$ cat src/rtl/pipe_hazard_ctrl.sv
// pipe_hazard_ctrl: ID->EX issue gate with scoreboard, EX->ID forwarding selects, MUL sequencing and branch flush.
// Ports: clk; rst (async, active-low); id_valid/id_opcode/id_funct3/id_rd/id_rs1/id_rs2 decoded instruction;
// wb_valid/wb_rd write-back; ex_br_taken taken-branch pulse; id_ready/issue handshake; fwd_rs1/fwd_rs2 selects;
// mul_start/mul_busy MUL sequencing; flush; pending scoreboard; stall_cnt saturating stall counter.
// Optional HZ_R0_ZERO_EN: r0 hardwired zero, never tracked, forwarded or hazarded.
module pipe_hazard_ctrl #(
  parameter int MUL_LAT     = 4,
  parameter int FLUSH_CYC   = 1,
  parameter int STALL_CNT_W = 16
) (
  input  logic                   clk,
  input  logic                   rst,
  input  logic                   id_valid,
  input  logic [1:0]             id_opcode,
  input  logic [2:0]             id_funct3,
  input  logic [2:0]             id_rd,
  input  logic [2:0]             id_rs1,
  input  logic [2:0]             id_rs2,
  input  logic                   wb_valid,
  input  logic [2:0]             wb_rd,
  input  logic                   ex_br_taken,
  output logic                   id_ready,
  output logic                   issue,
  output logic                   fwd_rs1,
  output logic                   fwd_rs2,
  output logic                   mul_start,
  output logic                   mul_busy,
  output logic                   flush,
  output logic [7:0]             pending,
  output logic [STALL_CNT_W-1:0] stall_cnt
);
  typedef enum logic [1:0] {RUN, MUL, FLUSH} state_t;
  state_t state, state_nxt;
  logic [3:0] cnt, cnt_nxt;
  logic [7:0] pending_nxt;
  logic reads1, reads2, writes, is_mul, hz1, hz2, nz1, nz2;
`ifdef HZ_R0_ZERO_EN
  localparam logic [7:0] TRACK = 8'hfe;
  assign nz1 = id_rs1 != 3'd0;
  assign nz2 = id_rs2 != 3'd0;
`else
  localparam logic [7:0] TRACK = 8'hff;
  assign nz1 = 1'b1;
  assign nz2 = 1'b1;
`endif
  assign reads1   = id_opcode != 2'b10;
  assign reads2   = id_opcode == 2'b01;
  assign writes   = id_opcode != 2'b00;
  assign is_mul   = id_opcode == 2'b01 && id_funct3 == 3'b111;
  assign fwd_rs1  = reads1 && nz1 && wb_valid && wb_rd == id_rs1;
  assign fwd_rs2  = reads2 && nz2 && wb_valid && wb_rd == id_rs2;
  assign hz1      = reads1 && pending[id_rs1] && !fwd_rs1;
  assign hz2      = reads2 && pending[id_rs2] && !fwd_rs2;
  assign id_ready = state == RUN && !ex_br_taken && !hz1 && !hz2;
  assign issue    = id_valid && id_ready;
  assign mul_busy = state == MUL;
  assign flush    = state == FLUSH;
  // set is OR-ed in after the clear so a same-cycle issue to the written-back register keeps it pending
  assign pending_nxt = ((pending & ~(wb_valid ? 8'(1) << wb_rd : 8'h00))
                       | (issue && writes ? 8'(1) << id_rd : 8'h00)) & TRACK;
  always_comb begin
    state_nxt = state;
    cnt_nxt   = cnt;
    if (state == RUN) begin
      if (ex_br_taken) begin
        state_nxt = FLUSH;
        cnt_nxt   = 4'(FLUSH_CYC - 1);
      end else if (issue && is_mul) begin
        state_nxt = MUL;
        cnt_nxt   = 4'(MUL_LAT - 1);
      end
    end else begin
      state_nxt = cnt == 4'd0 ? RUN : state;
      cnt_nxt   = cnt == 4'd0 ? 4'd0 : cnt - 4'd1;
    end
  end
  always_ff @(posedge clk or negedge rst) begin
    if (!rst) begin
      state     <= RUN;
      cnt       <= 4'd0;
      pending   <= 8'h00;
      mul_start <= 1'b0;
      stall_cnt <= '0;
    end else begin
      state     <= state_nxt;
      cnt       <= cnt_nxt;
      pending   <= pending_nxt;
      mul_start <= issue && is_mul;
      if (id_valid && !id_ready && !(&stall_cnt))
        stall_cnt <= stall_cnt + 1'b1;
    end
  end
endmodule

$ cat config.mk
export PLATFORM = asap7
export DESIGN_NAME = pipe_hazard_ctrl
export DESIGN_NICKNAME = d
export VERILOG_FILES = /design/src/rtl/pipe_hazard_ctrl.sv
export SDC_FILE = /design/constraint.sdc
export NUM_CORES = 1
export LEC_CHECK = 0
export ABC_AREA = 1
export BUFFER_PORTS_ARGS = -buffer_cell BUFx2_ASAP7_75t_R
export CAP_MARGIN = 20
export CELL_PAD_IN_SITES_DETAIL_PLACEMENT = 0
export CELL_PAD_IN_SITES_GLOBAL_PLACEMENT = 1
export CORE_UTILIZATION = 45
export CORNER = TC
export CTS_CLUSTER_SIZE = 28
export DETAILED_ROUTE_END_ITERATION = 16
export GPL_TIMING_DRIVEN = 0
export PLACE_DENSITY = 0.92
export SLEW_MARGIN = 30
export SYNTH_ARGS = -nofsm -noshare
export SYNTH_HDL_FRONTEND = slang
export SYNTH_SLANG_ARGS = --single-unit
$ cat constraint.sdc
# times in ps, capacitances in fF
create_clock -name clk -period 420 [get_ports clk]
set_clock_uncertainty 15 [all_clocks]
set_input_delay 0 -clock clk [delete_from_list [all_inputs] [get_ports clk]]
set_output_delay 0 -clock clk [all_outputs]
set_load 2 [all_outputs]
$ cat asap7_excerpts/config.mk
# Some lines of asap7/config.mk
# The design's config.mk overrides what is set with ?=.
export DONT_USE_CELLS          = *x1p*_ASAP7* *xp*_ASAP7*
export DONT_USE_CELLS          += SDF* ICG*
export MIN_ROUTING_LAYER       ?= M2
export MIN_CLK_ROUTING_LAYER   ?= M4
export MAX_ROUTING_LAYER       ?= M7
$ cat asap7_excerpts/tech.lef
# Some lines of asap7/lef/asap7_tech_1x_201209.lef
LAYER M1
  TYPE ROUTING ;
  DIRECTION VERTICAL ;
  PITCH 0.036 ;
  WIDTH 0.018 ;
END M1
LAYER M2
  TYPE ROUTING ;
  DIRECTION HORIZONTAL ;
  WIDTH 0.018 ;
  PITCH 0.045 0.036 ;
END M2
LAYER M3
  TYPE ROUTING ;
  DIRECTION VERTICAL ;
  PITCH 0.036 ;
  WIDTH 0.018 ;
END M3
LAYER M4
  TYPE ROUTING ;
  DIRECTION HORIZONTAL ;
  PITCH 0.048 ;
  WIDTH 0.024 ;
END M4
LAYER M5
  TYPE ROUTING ;
  DIRECTION VERTICAL ;
  PITCH 0.048 ;
  WIDTH 0.024 ;
END M5
LAYER M6
  TYPE ROUTING ;
  DIRECTION HORIZONTAL ;
  PITCH 0.064 ;
  WIDTH 0.032 ;
END M6
LAYER M7
  TYPE ROUTING ;
  DIRECTION VERTICAL ;
  PITCH 0.064 ;
  WIDTH 0.032 ;
  TYPE ROUTING ;
  DIRECTION VERTICAL ;
END M7
# Some lines of asap7/lef/asap7sc7p5t_28_R_1x_220121a.lef
SITE asap7sc7p5t
  CLASS CORE ;
  SIZE 0.054 BY 0.270 ;
END asap7sc7p5t
$ cat asap7_excerpts/setRC.tcl
# Some lines of asap7/setRC.tcl
# Resistance in kohm and capacitance in fF, per um of wire. Final timing uses extracted values instead.
set_layer_rc -layer M2 -resistance 4.62311E-02 -capacitance 1.84542E-01
set_layer_rc -layer M3 -resistance 3.63251E-02 -capacitance 1.53955E-01
set_layer_rc -layer M4 -resistance 2.03083E-02 -capacitance 1.89434E-01
set_layer_rc -layer M5 -resistance 1.93005E-02 -capacitance 1.71593E-01
set_layer_rc -layer M6 -resistance 1.18619E-02 -capacitance 1.76146E-01
set_layer_rc -layer M7 -resistance 1.25311E-02 -capacitance 1.47030E-01
set_wire_rc -signal -resistance 3.23151E-02 -capacitance 1.73323E-01
set_wire_rc -clock -resistance 5.13971E-02 -capacitance 1.44549E-01
$ cat asap7_excerpts/cells.lib
/* An excerpt, not the whole library; the values are those that the flow read. Cells: for some kinds
   of gate, the type with the most total area after synthesis (run 1). It also covers part of the
   worst setup path after synthesis (run 1). Some of that path's arcs have their delay table, with
   only the index points near the path's slews and loads. All files have the units and conditions of
   the first. Other cells, attributes and tables are omitted. */
/* asap7/lib/NLDM/asap7sc7p5t_OA_RVT_TT_nldm_211120.lib.gz */
library (asap7sc7p5t_OA_RVT_TT_nldm_211120) {
  delay_model : table_lookup;
  capacitive_load_unit (1,ff);
  leakage_power_unit : "1pW";
  time_unit : "1ps";
  voltage_unit : "1V";
  nom_temperature : 25;
  nom_voltage : 0.7;
  operating_conditions (PVT_0P7V_25C) {
    process : 1;
    temperature : 25;
    voltage : 0.7;
  }
  cell (OAI21x1_ASAP7_75t_R) {
    area : 0.11664;
    leakage_power () {
      value : 140.085;
    }
    pin (Y) {
      direction : output;
      function : "(!A1 * !A2) + (!B)";
    }
    pin (A1) {
      direction : input;
      capacitance : 1.1124;
    }
    pin (A2) {
      direction : input;
      capacitance : 0.952497;
    }
    pin (B) {
      direction : input;
      capacitance : 1.25069;
    }
  }
}
/* asap7/lib/NLDM/asap7sc7p5t_SEQ_RVT_TT_nldm_220123.lib */
library (asap7sc7p5t_SEQ_RVT_TT_nldm_220123) {
  lu_table_template (delay_template_7x7) {
    variable_1 : input_net_transition;
    variable_2 : total_output_net_capacitance;
  }
  cell (DFFASRHQNx1_ASAP7_75t_R) {
    area : 0.37908;
    leakage_power () {
      value : 288.555;
    }
    pin (QN) {
      direction : output;
      function : "IQN";
      timing () {
        related_pin : "CLK";
        timing_sense : non_unate;
        timing_type : rising_edge;
        cell_rise (delay_template_7x7) {
          index_1 ("5, 10, 20");
          index_2 ("2.88, 5.76");
          values ( \
            "65.0016, 79.1087", \
            "66.7304, 80.8384", \
            "70.0939, 84.197" \
          );
        }
      }
    }
    pin (CLK) {
      direction : input;
      capacitance : 0.462899;
    }
    pin (D) {
      direction : input;
      capacitance : 0.561679;
    }
    pin (RESETN) {
      direction : input;
      capacitance : 0.73979;
    }
    pin (SETN) {
      direction : input;
      capacitance : 1.07945;
    }
    ff (IQN,IQNN) {
      clear : "!SETN";
      clocked_on : "CLK";
      next_state : "!D";
      preset : "!RESETN";
    }
  }
}
/* asap7/lib/NLDM/asap7sc7p5t_SIMPLE_RVT_TT_nldm_211120.lib.gz */
library (asap7sc7p5t_SIMPLE_RVT_TT_nldm_211120) {
  lu_table_template (delay_template_7x7_x1) {
    variable_1 : input_net_transition;
    variable_2 : total_output_net_capacitance;
  }
  cell (AND2x4_ASAP7_75t_R) {
    area : 0.1458;
    pin (Y) {
      direction : output;
      function : "(A * B)";
      timing () {
        related_pin : "B";
        timing_sense : positive_unate;
        timing_type : combinational;
        cell_fall (delay_template_7x7_x1) {
          index_1 ("20, 40");
          index_2 ("2.88, 5.76");
          values ( \
            "23.5853, 26.6441", \
            "29.9107, 33.0329" \
          );
        }
      }
    }
    pin (A) {
      direction : input;
      capacitance : 1.02282;
    }
    pin (B) {
      direction : input;
      capacitance : 0.986417;
    }
  }
  cell (NAND2x1_ASAP7_75t_R) {
    area : 0.08748;
    leakage_power () {
      value : 91.2355;
    }
    pin (Y) {
      direction : output;
      function : "(!A) + (!B)";
    }
    pin (A) {
      direction : input;
      capacitance : 0.990183;
    }
    pin (B) {
      direction : input;
      capacitance : 0.990331;
    }
  }
  cell (NAND2x2_ASAP7_75t_R) {
    area : 0.1458;
    pin (Y) {
      direction : output;
      function : "(!A) + (!B)";
      timing () {
        related_pin : "A";
        timing_sense : negative_unate;
        timing_type : combinational;
        cell_rise (delay_template_7x7_x1) {
          index_1 ("10, 20, 40");
          index_2 ("1.44, 2.88");
          values ( \
            "12.0015, 14.9962", \
            "15.6461, 18.69", \
            "21.1904, 25.2834" \
          );
        }
      }
    }
    pin (A) {
      direction : input;
      capacitance : 1.92205;
    }
    pin (B) {
      direction : input;
      capacitance : 2.03952;
    }
  }
  cell (NOR2x2_ASAP7_75t_R) {
    area : 0.1458;
    pin (Y) {
      direction : output;
      function : "(!A * !B)";
      timing () {
        related_pin : "A";
        timing_sense : negative_unate;
        timing_type : combinational;
        cell_fall (delay_template_7x7_x1) {
          index_1 ("20, 40, 80");
          index_2 ("1.44, 2.88");
          values ( \
            "13.5865, 16.426", \
            "18.053, 21.9103", \
            "24.284, 29.2631" \
          );
        }
      }
    }
    pin (A) {
      direction : input;
      capacitance : 1.93079;
    }
    pin (B) {
      direction : input;
      capacitance : 2.05083;
    }
  }
  cell (NOR3x2_ASAP7_75t_R) {
    area : 0.2916;
    pin (Y) {
      direction : output;
      function : "(!A * !B * !C)";
      timing () {
        related_pin : "A";
        timing_sense : negative_unate;
        timing_type : combinational;
        cell_fall (delay_template_7x7_x1) {
          index_1 ("40, 80, 160");
          index_2 ("1.44, 2.88, 5.76, 11.52");
          values ( \
            "17.2915, 21.3755, 27.9257, 37.9333", \
            "22.9171, 28.3242, 36.9405, 50.3461", \
            "30.9078, 38.1188, 50.0055, 68.4342" \
          );
        }
      }
    }
    pin (A) {
      direction : input;
      capacitance : 2.66285;
    }
    pin (B) {
      direction : input;
      capacitance : 2.60414;
    }
    pin (C) {
      direction : input;
      capacitance : 2.40228;
    }
  }
}
# Cells and area after synthesis (run 1), for the excerpt's cell types

Instances and area:

| cell                          | number | area (µm²) |
|---|---|---|
| DFFASRHQNx1                   | 31     | 11.751 |
| OAI21x1                       | 35     | 4.082 |
| NAND2x1                       | 34     | 2.974 |
| NAND2x2                       | 9      | 1.312 |
| NOR2x2                        | 4      | 0.583 |
| NOR3x2                        | 2      | 0.583 |
| AND2x4                        | 1      | 0.146 |
| types not in the excerpt (25) | 147    | 14.172 |
| all cells                     | 263    | 35.604 |

# Worst setup path after synthesis (run 1), arc by arc

OpenSTA, ideal clock, no wires.

Path kind: reg2reg
Clock arrival at the launching flip-flop: 0.0 ps

Arc by arc:

| cell        | timing arc | edges        | input transition (ps) | fanout | load (fF) | cell delay (ps) |
|---|---|---|---|---|---|---|
| DFFASRHQNx1 | CLK -> QN  | rise -> rise | 0.0                   | 3      | 3.45      | 66.1 |
| NOR2x2      | A -> Y     | rise -> fall | 44.1                  | 3      | 2.50      | 21.6 |
| AND2x4      | B -> Y     | fall -> fall | 21.8                  | 3      | 4.11      | 25.5 |
| NAND3x2     | A -> Y     | fall -> rise | 11.9                  | 4      | 5.51      | 21.1 |
| NOR3x2      | A -> Y     | rise -> fall | 40.8                  | 3      | 4.56      | 25.4 |
| NAND3x2     | A -> Y     | fall -> rise | 32.8                  | 5      | 6.73      | 31.0 |
| NOR3x2      | A -> Y     | rise -> fall | 44.9                  | 8      | 8.71      | 34.4 |
| NOR2x2      | B -> Y     | fall -> rise | 44.1                  | 8      | 8.40      | 34.4 |
| NAND2x1     | B -> Y     | rise -> fall | 46.7                  | 1      | 1.85      | 19.5 |
| NAND2x2     | A -> Y     | fall -> rise | 23.3                  | 1      | 0.56      | 14.6 |

Data arrival time: 293.5 ps
Required time: 383.0 ps
Slack: 89.5 ps

==> Flow_metrics.wiki, run 1 <==
{| class="wikitable"
! Metric !! Value
|-
| Result of the run || complete, no violations
|-
| Fraction of power spent switching nets || between 40% and 50%
|-
| Share of flip-flops with an asynchronous set or reset || 100.0%
|-
| Post-detailed-route via-to-cell ratio || roughly 5.6
|-
| Path length in cells of the critical path || 9
|-
| Hold violation total from the final report || 0
|-
| Required time reported for the critical path endpoint || 439 ps
|-
| Half-perimeter wire length after placement || just over 500 um
|-
| Max-capacitance violation count || 0
|-
| Die Y-Extent || about 11 um
|-
| Internal || 202.8 uW
|-
| Total power consumption of the routed design || between 300 and 400 uW
|-
| Die Area || 118.7 sq um
|-
| DRC violations left || 0
|-
| Arrival time worst endpoint || roughly 380 ps
|-
| Yosys warnings || 1
|-
| Total buffers and inverters traversed by the critical path || 0
|-
| Leading post-synthesis cells by cell area || DFFASRHQNx1_ASAP7_75t_R (33%), OAI21x1_ASAP7_75t_R (11%), NAND2x1_ASAP7_75t_R (8.4%)
|-
| Clock buffers created by TritonCTS || 5
|-
| Endpoint of the most critical register-to-register path || stall_cnt[11]
|-
| Width of the die || 10.89 um
|-
| Largest incremental delay on the critical path || slightly below 80 ps
|-
| Setup repair after global routing missed its margin || no
|-
| Number of diodes || 0
|-
| Library cell with the largest summed area after synthesis || DFFASRHQNx1_ASAP7_75t_R
|-
| Capture point of the critical path || stall_cnt[11]
|-
| Placeable core region || between 70 and 80 sq um
|-
| Maximum level of the CTS H-tree || 2
|-
| Leakage power total || ~0.034 uW
|-
| Worst Setup Slack post-DPL || between 60 and 70 ps
|-
| Sw Pwr || 151.0 uW
|-
| Top-count cell post-synth || INVx1_ASAP7_75t_R
|-
| Synth Instances || between 200 and 300
|-
| Boundary Pins || 53
|-
| 1st-pass router iterations || 3
|-
| CP top delay family || simple AND/OR/NAND/NOR gates
|-
| Number of buffers added for setup after CTS || 0
|-
| Cells along the critical path || NOR2x2 -> AND2x4 -> NAND3x2 -> NOR3x2 -> NAND3x2 -> NOR3x2 -> NOR2x2 -> NAND2x1 -> NAND2x2
|-
| Combinational cell fraction of total power || a little over 50%
|-
| Cell type of the slowest stage on the worst timing path || DFFASRHQNx1_ASAP7_75t_R
|-
| Via count of the routed design || about 2600
|-
| Resize count post-CTS || 0
|-
| Placed cell count || ~410
|-
| Share of power burned in registers || between 30% and 40%
|-
| Maximum number of buffers from clock root to sink || 2
|-
| Setup Crit Path Kind || reg -> reg
|-
| Maximum fanout count along the critical path || 8
|-
| Count of input and output buffers || 48
|-
| Top cells by count, synth || INVx1_ASAP7_75t_R (37), OAI21x1_ASAP7_75t_R (35), NAND2x1_ASAP7_75t_R (34), DFFASRHQNx1_ASAP7_75t_R (31), NOR2x1_ASAP7_75t_R (17)
|-
| Area of the multi-input gates || approximately 20 sq um
|-
| Wire length per cell after detailed routing || approximately 1.5 um
|-
| Minimum clock period after layout || 361.1 ps
|-
| TNS Setup || 0 ps
|-
| Weighted congestion at the end of routability-driven global placement || around 0.53
|-
| Startpoint Class || flip-flop
|-
| Hold buffer count at CTS || 41
|-
| Power density over the cells || between 7000 and 8000 nW/um^2
|-
| Overall routing resource usage || around 7.4%
|-
| Post-synth top area share || between 30% and 40%
|-
| Worst R2R Start || stall_cnt[1]
|-
| Post-synthesis cell type count || 32
|-
| Worst vdd ir || ~2000 uV
|-
| CP Capture Type || flip-flop
|-
| Sequential share of the synthesized area || around 33%
|-
| Final setup viols || 0
|-
| Type of the most critical hold path || in -> reg
|-
| Synthesis-to-layout area growth || 29.57%
|-
| Proportion of power drawn by the clock network || around 17%
|-
| Worst setup startpoint || stall_cnt[1]
|-
| Transition time at the pin with the least slew margin || 141.6 ps
|-
| Avg Cell Area, Syn || roughly 0.14 sq um
|-
| Post-synthesis instance area || between 30 and 40 sq um
|-
| Final nets || 412
|-
| Routed Antenna Nets || 0
|-
| Number of register bits inferred by synthesis || 31
|-
| Max-slew headroom || between 50% and 60%
|-
| Sequential Area || around 12 sq um
|-
| GRT overflow || 0
|-
| Vias in the first global route || 2588
|-
| Clock insertion delay at the later pin of the skew report || between 50 and 60 ps
|-
| Detailed router's first-iteration violation count || just under 60
|-
| Synth Flop Type || DFFASRHQNx1_ASAP7_75t_R
|-
| Proportion of layout cells with a drive suffix above 1 || 40.15%
|-
| Pin count of the biggest net entering global routing || 32
|-
| Worst Slack Setup Final || ~60 ps
|-
| Initial Util || ~47%
|-
| Final Max Tran Viols || 0
|-
| CTS root buf || BUFx2_ASAP7_75t_R
|-
| Reg2reg setup slack || between 50 and 60 ps
|-
| Reg clk slew, reported paths || 30 ps
|-
| Wire length of the first global-routing pass || approximately 1200 um
|-
| TritonCTS clock tree || done
|-
| # clock sinks || 31
|-
| Number of non-filler instances in the completed layout || 455
|-
| Number of filler cells placed in the layout || around 470
|-
| WL final || approximately 660 um
|-
| Standard-cell row count || 32
|-
| Share of the clock period used by the worst path || a little under nine tenths
|-
| Achievable clock frequency || 2770 MHz
|-
| R2R depth || 9
|}
[how the worst min path moves through the flow]
stage                      from          to  slack (ps)  cells past startpoint
detailed placement  ex_br_taken    state[1]          13                      3
CTS                    id_rd[0]  pending[0]        0.06                      6
global placement    ex_br_taken    state[1]          13                      3
global route           id_rd[2]  pending[0]           3                      6
floorplan                   rst      cnt[0]         -36                      0
finish                 wb_rd[0]  pending[7]           3                      5
[metal layers]
| layer | track usage (%) | wire (um) | vias to the layer above |
|---|---|---|---|
| M5 | 2.847 | 30 | 0 |
| M2 | 15.02 | 240 | 1380 |
| M7 | 0 | 0 | - |
| M4 | 2.106 | 39 | 40 |
| M3 | 15.80 | 350 | 95 |
| M1 | - | - | 1035 |
| M6 | 0 | 0 | 0 |
[state kept, by name (all words and copies together), names as in the netlist]
name       flops
cnt            4
mul_start      1
pending        8
stall_cnt     16
state          2
[worst reg2reg max path: stages, from the launching register on]
cell,delay (ps)
DFFASRHQNx1_ASAP7_75t_R,79
NOR2x2_ASAP7_75t_R,21
AND2x4_ASAP7_75t_R,26
NAND3x2_ASAP7_75t_R,23
NOR3x2_ASAP7_75t_R,28
NAND3x2_ASAP7_75t_R,33
NOR3x2_ASAP7_75t_R,38
NOR2x2_ASAP7_75t_R,42
NAND2x1_ASAP7_75t_R,22
NAND2x2_ASAP7_75t_R,16
[area by class of cell]
class | count | area share [%]
tie | 31 | 2.939
tap | 64 | 4.046
inverter | 47 | 5.025
multi-input combinational | 177 | 44.28
timing repair buffer | 90 | 14.22
clock buffer | 8 | 1.707
sequential | 31 | 25.47
buffer | 7 | 2.307
[cells in the final DEF (no fill, tap or decap), drive strengths merged, types with 8 or more instances in the layout]
cell	instances
BUF	105
INV	47
NAND2	43
OAI21	35
DFFASRHQN	31
TIEHI	31
NOR2	21
AOI21	14
AO21	13
XOR2	12
OR3	8
[metrics by stage]
step,utilization (%),instance area [sq um],hold slack (ps)
6_report,60.29,46.13,3.403
5_1_grt,60.29,46.13,2.613
4_1_cts,60.19,46.06,0.05776
3_5_place_dp,55.26,42.28,12.75
3_3_place_gp,55.26,42.28,13.08
2_1_floorplan,-,36.92,-36.16
[power groups by stage]
stage	logic (uW)	registers, uW	clock network, uW
6_report	179	115	60.0
3_5_place_dp	167	117	0
5_1_grt	189	116	63.3
3_3_place_gp	165	116	0
2_1_floorplan	134	113	0
4_1_cts	180	114	60.7
[cell families after synthesis]
logic type	after synthesis	synth area share, %
AND/OR/NAND/NOR	91	27.81
other	1	0.1229
XOR/XNOR	19	8.763
buffers and inverters	54	9.500
flip-flops	31	33.01
AO/OA/AOI/OAI	67	20.80
Note: power is estimated with default switching activity, not from simulation.
==> run 2: changes to the inputs <==
--- a/config.mk
+++ b/config.mk
@@ -15,7 +15,8 @@
 export CTS_CLUSTER_SIZE = 28
 export DETAILED_ROUTE_END_ITERATION = 16
 export GPL_TIMING_DRIVEN = 0
-export PLACE_DENSITY = 0.92
+export PLACE_DENSITY = 0.89
+export SETUP_SLACK_MARGIN = 10.0
 export SLEW_MARGIN = 30
 export SYNTH_ARGS = -nofsm -noshare
 export SYNTH_HDL_FRONTEND = slang
==> constraint.sdc (replaced) <==
# times in ps, capacitances in fF
create_clock -name clk -period 420 [get_ports clk]
set_clock_uncertainty 15 [all_clocks]
set_input_delay 0 -clock clk [delete_from_list [all_inputs] [get_ports clk]]
set_output_delay 0 -clock clk [all_outputs]
set_load 10 [all_outputs]
==> run 2 against run 1 <==
- critical path depth unchanged
- via count increased by 1.4%
- largest power group unchanged
- first-iteration DRC count increased by 38%
- non-clock buffer count increased by 1
- global-route usage decreased by 0.18 points
- largest cell class unchanged
==> Flow_metrics.wiki, run 2 (synthesis gave the netlist of run 1 again) <==
{| class="wikitable"
! Metric !! Value
|-
| Result of the run || complete, no violations
|-
| Max-slew headroom || a little under three fifths
|-
| CP Capture Type || flip-flop
|-
| Total power consumption of the routed design || 408.1 uW
|-
| Power density over the cells || a little under 9000 nW/um^2
|-
| Reg2reg setup slack || between 50 and 60 ps
|-
| Maximum level of the CTS H-tree || 2
|-
| Endpoint of the most critical register-to-register path || stall_cnt[9]
|-
| Arrival time worst endpoint || between 300 and 400 ps
|-
| Via count of the routed design || around 2600
|-
| R2R depth || 9
|-
| Final Max Tran Viols || 0
|-
| Synthesis-to-layout area growth || 29.85%
|-
| Die Y-Extent || roughly 11 um
|-
| Final Cell Area || about 46 sq um
|-
| Sequential Area || ~12 sq um
|-
| Share of power burned in registers || 28.0%
|-
| Hold Path Origin || wb_rd[0]
|-
| Hold violation total from the final report || 0
|-
| Resize count post-CTS || 0
|-
| Setup repair after global routing missed its margin || no
|-
| Post-detailed-route via-to-cell ratio || approximately 5.7
|-
| TNS Setup || 0 ps
|-
| Weighted congestion at the end of routability-driven global placement || between 0.5 and 0.6
|-
| CTS root buf || BUFx2_ASAP7_75t_R
|-
| Clock buffers created by TritonCTS || 5
|-
| Number of filler cells placed in the layout || 469
|-
| Number of diodes || 0
|-
| WL final || about 650 um
|-
| Internal || between 200 and 250 uW
|-
| Commonest non-fill, non-tap cell in the layout || BUFx2_ASAP7_75t_R
|-
| 1st-pass router iterations || 4
|-
| Type of the most critical hold path || in -> reg
|-
| Area of the multi-input gates || slightly above 20 sq um
|-
| Area after DPL || between 40 and 50 sq um
|-
| Wire length per cell after detailed routing || 1.417 um
|-
| Sw Pwr || 203.9 uW
|-
| Placeable core region || around 77 sq um
|-
| Die Area || ~120 sq um
|-
| Max-capacitance violation count || 0
|-
| Transition time at the pin with the least slew margin || about 140 ps
|-
| Routed Antenna Nets || 0
|-
| Half-perimeter wire length after placement || 502.6 um
|-
| Minimum clock period after layout || ~360 ps
|-
| Count of input and output buffers || between 40 and 50
|-
| Number of non-filler instances in the completed layout || about 460
|-
| Leakage power total || 0.03424 uW
|-
| Proportion of layout cells with a drive suffix above 1 || about 40%
|-
| # clock sinks || 31
|-
| DRC violations left || 0
|-
| Worst R2R Start || stall_cnt[0]
|-
| Startpoint Class || flip-flop
|-
| Clock insertion delay at the later pin of the skew report || about 54 ps
|-
| Initial Util || a little under half
|-
| Pin count of the biggest net entering global routing || 32
|-
| Width of the die || roughly 11 um
|-
| Final setup viols || 0
|-
| Combinational cell fraction of total power || roughly 56%
|-
| Worst vdd ir || roughly 3600 uV
|-
| Standard-cell row count || 32
|-
| Largest Register || stall_cnt
|-
| Hold-critical path depth || 5
|-
| Overall routing resource usage || under 10%
|-
| Endpoint with the worst hold slack || pending[7]
|-
| Setup Crit Path Kind || reg -> reg
|-
| Required time reported for the critical path endpoint || between 400 and 500 ps
|-
| Number of flip-flops under the largest register name || 16
|-
| Boundary Pins || 53
|-
| Share of the clock period used by the worst path || 86.17%
|-
| Final core area utilization || 60.42%
|-
| GRT overflow || 0
|-
| TritonCTS clock tree || done
|-
| Placed cell count || approximately 410
|-
| Maximum number of buffers from clock root to sink || 2
|-
| Regs by FF count || stall_cnt: 16 flops, pending: 8 flops, cnt: 4 flops
|-
| Detailed router's first-iteration violation count || 80
|-
| Vias in the first global route || 2600
|-
| Commonest non-fill, non-tap cells in the layout || BUFx2_ASAP7_75t_R (97), INVx1_ASAP7_75t_R (37), OAI21x1_ASAP7_75t_R (35)
|-
| Proportion of power drawn by the clock network || about 16%
|-
| Achievable clock frequency || ~2800 MHz
|-
| Maximum fanout count along the critical path || 8
|-
| Fraction of power spent switching nets || approximately 50%
|-
| Final nets || approximately 410
|-
| Wire length of the first global-routing pass || 1129 um
|-
| Reg clk slew, reported paths || about 37 ps
|}
run 2: changes by cell type in the layout (fill, tap and decap cells not counted), sizes merged:
cell | previous run | this run
INV | 47 | 48
run 2: layout make-up:
class / instances / area share [%]
multi-input combinational: 177 / 44.18
sequential: 31 / 25.42
timing repair buffer: 91 / 14.35
inverter: 47 / 5.014
tap: 64 / 4.037
tie: 31 / 2.933
buffer: 7 / 2.302
clock buffer: 7 / 1.608
clock inverter: 1 / 0.1577
run 2: metrics by stage:
| step | hold slack, ps | setup WS (ps) |
|---|---|---|
| global placement | 11.88 | 65.73 |
| detailed placement | 12.47 | 63.47 |
| global route | 0.5320 | 44.60 |
| floorplan | -36.16 | 41.10 |
| finish | 0.04412 | 58.08 |
| CTS | 0.3167 | 59.03 |
run 2: power by group through the flow:
stage               Clock, uW  Combinational [uW]  Sequential, uW
finish                   64.0                 230             114
global route             67.3                 240             116
CTS                      64.7                 231             114
detailed placement          0                 218             117
global placement            0                 217             116
floorplan                   0                 185             113
run 2: worst max-delay path, stage by stage, from the launching register on:
cell,delay (ps)
DFFASRHQNx1_ASAP7_75t_R,78
NOR2x2_ASAP7_75t_R,23
AND2x4_ASAP7_75t_R,26
NAND3x2_ASAP7_75t_R,23
NOR3x2_ASAP7_75t_R,27
NAND3x2_ASAP7_75t_R,33
NOR3x2_ASAP7_75t_R,36
NOR2x2_ASAP7_75t_R,39
NAND2x1_ASAP7_75t_R,21
NAND2x2_ASAP7_75t_R,16
run 2: layer usage:
layer | up-vias | routed length (um) | global-route usage, %
M1 | 1038 | - | -
M6 | 0 | 0 | 0
M2 | 1398 | 228 | 14.75
M4 | 37 | 51 | 2.207
M5 | 0 | 36 | 3.090
M3 | 113 | 330 | 14.98
M7 | - | 0 | 0
run 2: repair_timing:
| action | 4_1_cts | 5_1_grt |
|---|---|---|
| setup buffers | 0 | 0 |
| endpoints found under the hold margin | 54 | 0 |
| hold buffers | 43 | 0 |
| setup endpoints to repair | 0 | 0 |
run 2: worst max-delay path by stage:
stage | from | to | slack (ps) | depth (start not counted)
after floorplan | pending[5] | pending[0] | 41 | 10
after global placement | stall_cnt[0] | stall_cnt[9] | 66 | 9
after detailed placement | stall_cnt[0] | stall_cnt[11] | 63 | 9
after CTS | stall_cnt[0] | stall_cnt[11] | 59 | 9
after global routing | stall_cnt[0] | stall_cnt[9] | 45 | 9
final | stall_cnt[0] | stall_cnt[9] | 58 | 9
==> run 3: changes to the inputs <==
--- a/config.mk
+++ b/config.mk
@@ -10,12 +10,14 @@
 export CAP_MARGIN = 20
 export CELL_PAD_IN_SITES_DETAIL_PLACEMENT = 0
 export CELL_PAD_IN_SITES_GLOBAL_PLACEMENT = 1
-export CORE_UTILIZATION = 45
+export CORE_ASPECT_RATIO = 0.5
+export CORE_UTILIZATION = 25
 export CORNER = TC
 export CTS_CLUSTER_SIZE = 28
 export DETAILED_ROUTE_END_ITERATION = 16
 export GPL_TIMING_DRIVEN = 0
-export PLACE_DENSITY = 0.89
+export PLACE_DENSITY = 0.58
+export RECOVER_POWER = 50
 export SETUP_SLACK_MARGIN = 10.0
 export SLEW_MARGIN = 30
 export SYNTH_ARGS = -nofsm -noshare
==> run 3 against run 2 <==
- the flow now finishes with violations (hold timing)
- flip-flop and latch count unchanged
- die area up 66%
- cell count down 1.1%
- combinational power about the same
- non-clock buffer count down 1
- setup slack worse by 0.90 ps
- total power up 2.9%
- routed wire length up 18%
- global-route usage down 2.1 points
- first-iteration DRC count up 5.0%
- register-to-register slack about the same
- critical endpoint unchanged
- largest power group unchanged
==> Flow_metrics.wiki, run 3 (synthesis gave the netlist of run 1 again) <==
{| class="wikitable"
! Metric !! Value
|-
| Result of the run || finished with violations
|-
| Violated checks || hold timing
|-
| 1st-pass router iterations || 2
|-
| Detailed router's first-iteration violation count || 84
|-
| Total power consumption of the routed design || 419.8 uW
|-
| Count of input and output buffers || between 40 and 50
|-
| Routed M4 length || roughly 50 um
|-
| Commonest non-fill, non-tap cell in the layout || BUFx2_ASAP7_75t_R
|-
| Wire length the detailed router placed on M2 || 296 um
|-
| Boundary Pins || 53
|-
| Commonest non-fill, non-tap cells in the layout || BUFx2_ASAP7_75t_R (91), INVx1_ASAP7_75t_R (40), OAI21x1_ASAP7_75t_R (35)
|-
| Hold Worst Slack || -0.4425 ps
|-
| Worst vdd ir || about 1700 uV
|-
| R2R depth || 9
|-
| Reg clk slew, reported paths || around 23 ps
|-
| Clock insertion delay at the later pin of the skew report || 57 ps
|-
| Final nets || ~410
|-
| Max-slew headroom || a little under three fifths
|-
| Routed length on M3 || ~370 um
|-
| Number of diodes || 0
|-
| Vias in the first global route || 2660
|-
| TritonCTS clock tree || done
|-
| Placeable core region || 136.5 sq um
|-
| GRT overflow || 0
|-
| Share of the clock period used by the worst path || approximately 86%
|-
| Type of the most critical hold path || in -> reg
|-
| TNS Setup || 0 ps
|-
| Setup Crit Path Kind || reg -> reg
|-
| Max-capacitance violation count || 0
|-
| Wire length of the first global-routing pass || 1272 um
|-
| Resize count post-CTS || 0
|-
| Final Max Tran Viols || 0
|-
| Pin count of the biggest net entering global routing || 32
|-
| Hold violation total from the final report || 1
|-
| WL final || about 760 um
|-
| Initial Util || about a quarter
|-
| Placed cell count || around 400
|-
| Maximum fanout count along the critical path || 8
|-
| Weighted congestion at the end of routability-driven global placement || ~0.54
|-
| Routed Antenna Nets || 0
|-
| Sequential Area || 11.75 sq um
|-
| Hold Path Origin || id_funct3[1]
|-
| Regs by FF count || stall_cnt: 16 flops, pending: 8 flops, cnt: 4 flops
|-
| Wire length per cell after detailed routing || approximately 1.7 um
|-
| Final setup viols || 0
|-
| Proportion of layout cells with a drive suffix above 1 || approximately two fifths
|-
| CTS root buf || BUFx4_ASAP7_75t_R
|-
| Synthesis-to-layout area growth || 29.57%
|-
| DRC violations left || 0
|-
| Area after DPL || between 40 and 50 sq um
|-
| Width of the die || ~19 um
|-
| # clock sinks || 31
|-
| Area of the multi-input gates || about 20 sq um
|-
| Largest Register || stall_cnt
|-
| Endpoint of the most critical register-to-register path || stall_cnt[9]
|-
| Die Y-Extent || between 10 and 15 um
|-
| Leakage power total || between 0.03 and 0.04 uW
|-
| Half-perimeter wire length after placement || 583.1 um
|-
| Standard-cell row count || 30
|-
| Hold-critical path depth || 5
|-
| Endpoint with the worst hold slack || state[0]
|-
| Number of flip-flops under the largest register name || 16
|-
| Required time reported for the critical path endpoint || approximately 440 ps
|-
| Number of filler cells placed in the layout || between 600 and 700
|-
| CP Capture Type || flip-flop
|-
| Post-detailed-route via-to-cell ratio || roughly 6
|-
| Maximum level of the CTS H-tree || 2
|-
| Clock buffers created by TritonCTS || 5
|-
| Reg2reg setup slack || 57 ps
|-
| Arrival time worst endpoint || approximately 390 ps
|-
| Worst R2R Start || stall_cnt[0]
|-
| Number of non-filler instances in the completed layout || approximately 450
|-
| Die Area || between 150 and 200 sq um
|-
| Maximum number of buffers from clock root to sink || 2
|-
| Minimum clock period after layout || approximately 360 ps
|-
| Transition time at the pin with the least slew margin || approximately 140 ps
|-
| Startpoint Class || flip-flop
|-
| Final Cell Area || ~46 sq um
|-
| Achievable clock frequency || between 2000 and 3000 MHz
|-
| Via count of the routed design || around 2600
|-
| Worst setup startpoint || stall_cnt[0]
|-
| Power density over the cells || slightly above 9000 nW/um^2
|-
| Setup repair after global routing missed its margin || no
|-
| Overall routing resource usage || around 5.1%
|}
==> run 3: cell count changes in the layout (fill, tap and decap cells not counted), sizes merged <==
cell  before  now
BUF      105  104
==> run 3: final cells by class <==
type | count | share of cell area, %
tap | 60 | 3.793
clock buffer | 7 | 1.928
clock inverter | 1 | 0.1580
timing repair buffer | 90 | 14.22
tie | 31 | 2.939
multi-input combinational | 177 | 44.28
buffer | 7 | 2.307
inverter | 47 | 4.899
sequential | 31 | 25.47
==> run 3: how the worst max path moves through the flow <==
stage                    end  slack, ps
3_5_place_dp   stall_cnt[11]         55
6_report        stall_cnt[9]         57
4_1_cts         stall_cnt[8]         55
3_3_place_gp    stall_cnt[8]         61
2_1_floorplan     pending[0]         41
5_1_grt         stall_cnt[8]         36
==> run 3: repair_timing <==
| item | 4_1_cts | 5_1_grt |
|---|---|---|
| hold endpoints to repair | 54 | 0 |
| hold buffers | 42 | 0 |
| setup buffers | 0 | 0 |
==> run 3: per-stage QoR <==
stage                     utilization (%)  setup WS [ps]
after detailed placement            30.90          55.39
final                               33.80          57.17
after global routing                33.80          36.18
after floorplan                         -          41.10
after global placement              30.90          60.75
after CTS                           33.85          55.48
==> run 3: metal layers <==
layer  GRT usage, %  part of all wire, %  up-vias
M2            10.34                   39     1447
M3            10.34                   49      112
M7                0                    0        -
M4            1.888                  6.6       45
M6                0                    0        0
M1                -                    -     1036
M5            2.094                  5.5        0
==> run 3: report_power, final <==
group / total, uW / internal, uW / switching [uW]
combinational: 231 / 83.8 / 147
sequential: 114 / 89.8 / 24.1
clock: 74.9 / 40.3 / 34.6
total: 420 / 214 / 206
==> run 3: critical path, cell delays in order, from the launching register on <==
cell and delay [ps]:
DFFASRHQNx1_ASAP7_75t_R 76, NOR2x2_ASAP7_75t_R 23, AND2x4_ASAP7_75t_R 26, NAND3x2_ASAP7_75t_R 22, NOR3x2_ASAP7_75t_R 26, NAND3x2_ASAP7_75t_R 33, NOR3x2_ASAP7_75t_R 38, NOR2x2_ASAP7_75t_R 42
NAND2x1_ASAP7_75t_R 22, NAND2x2_ASAP7_75t_R 16
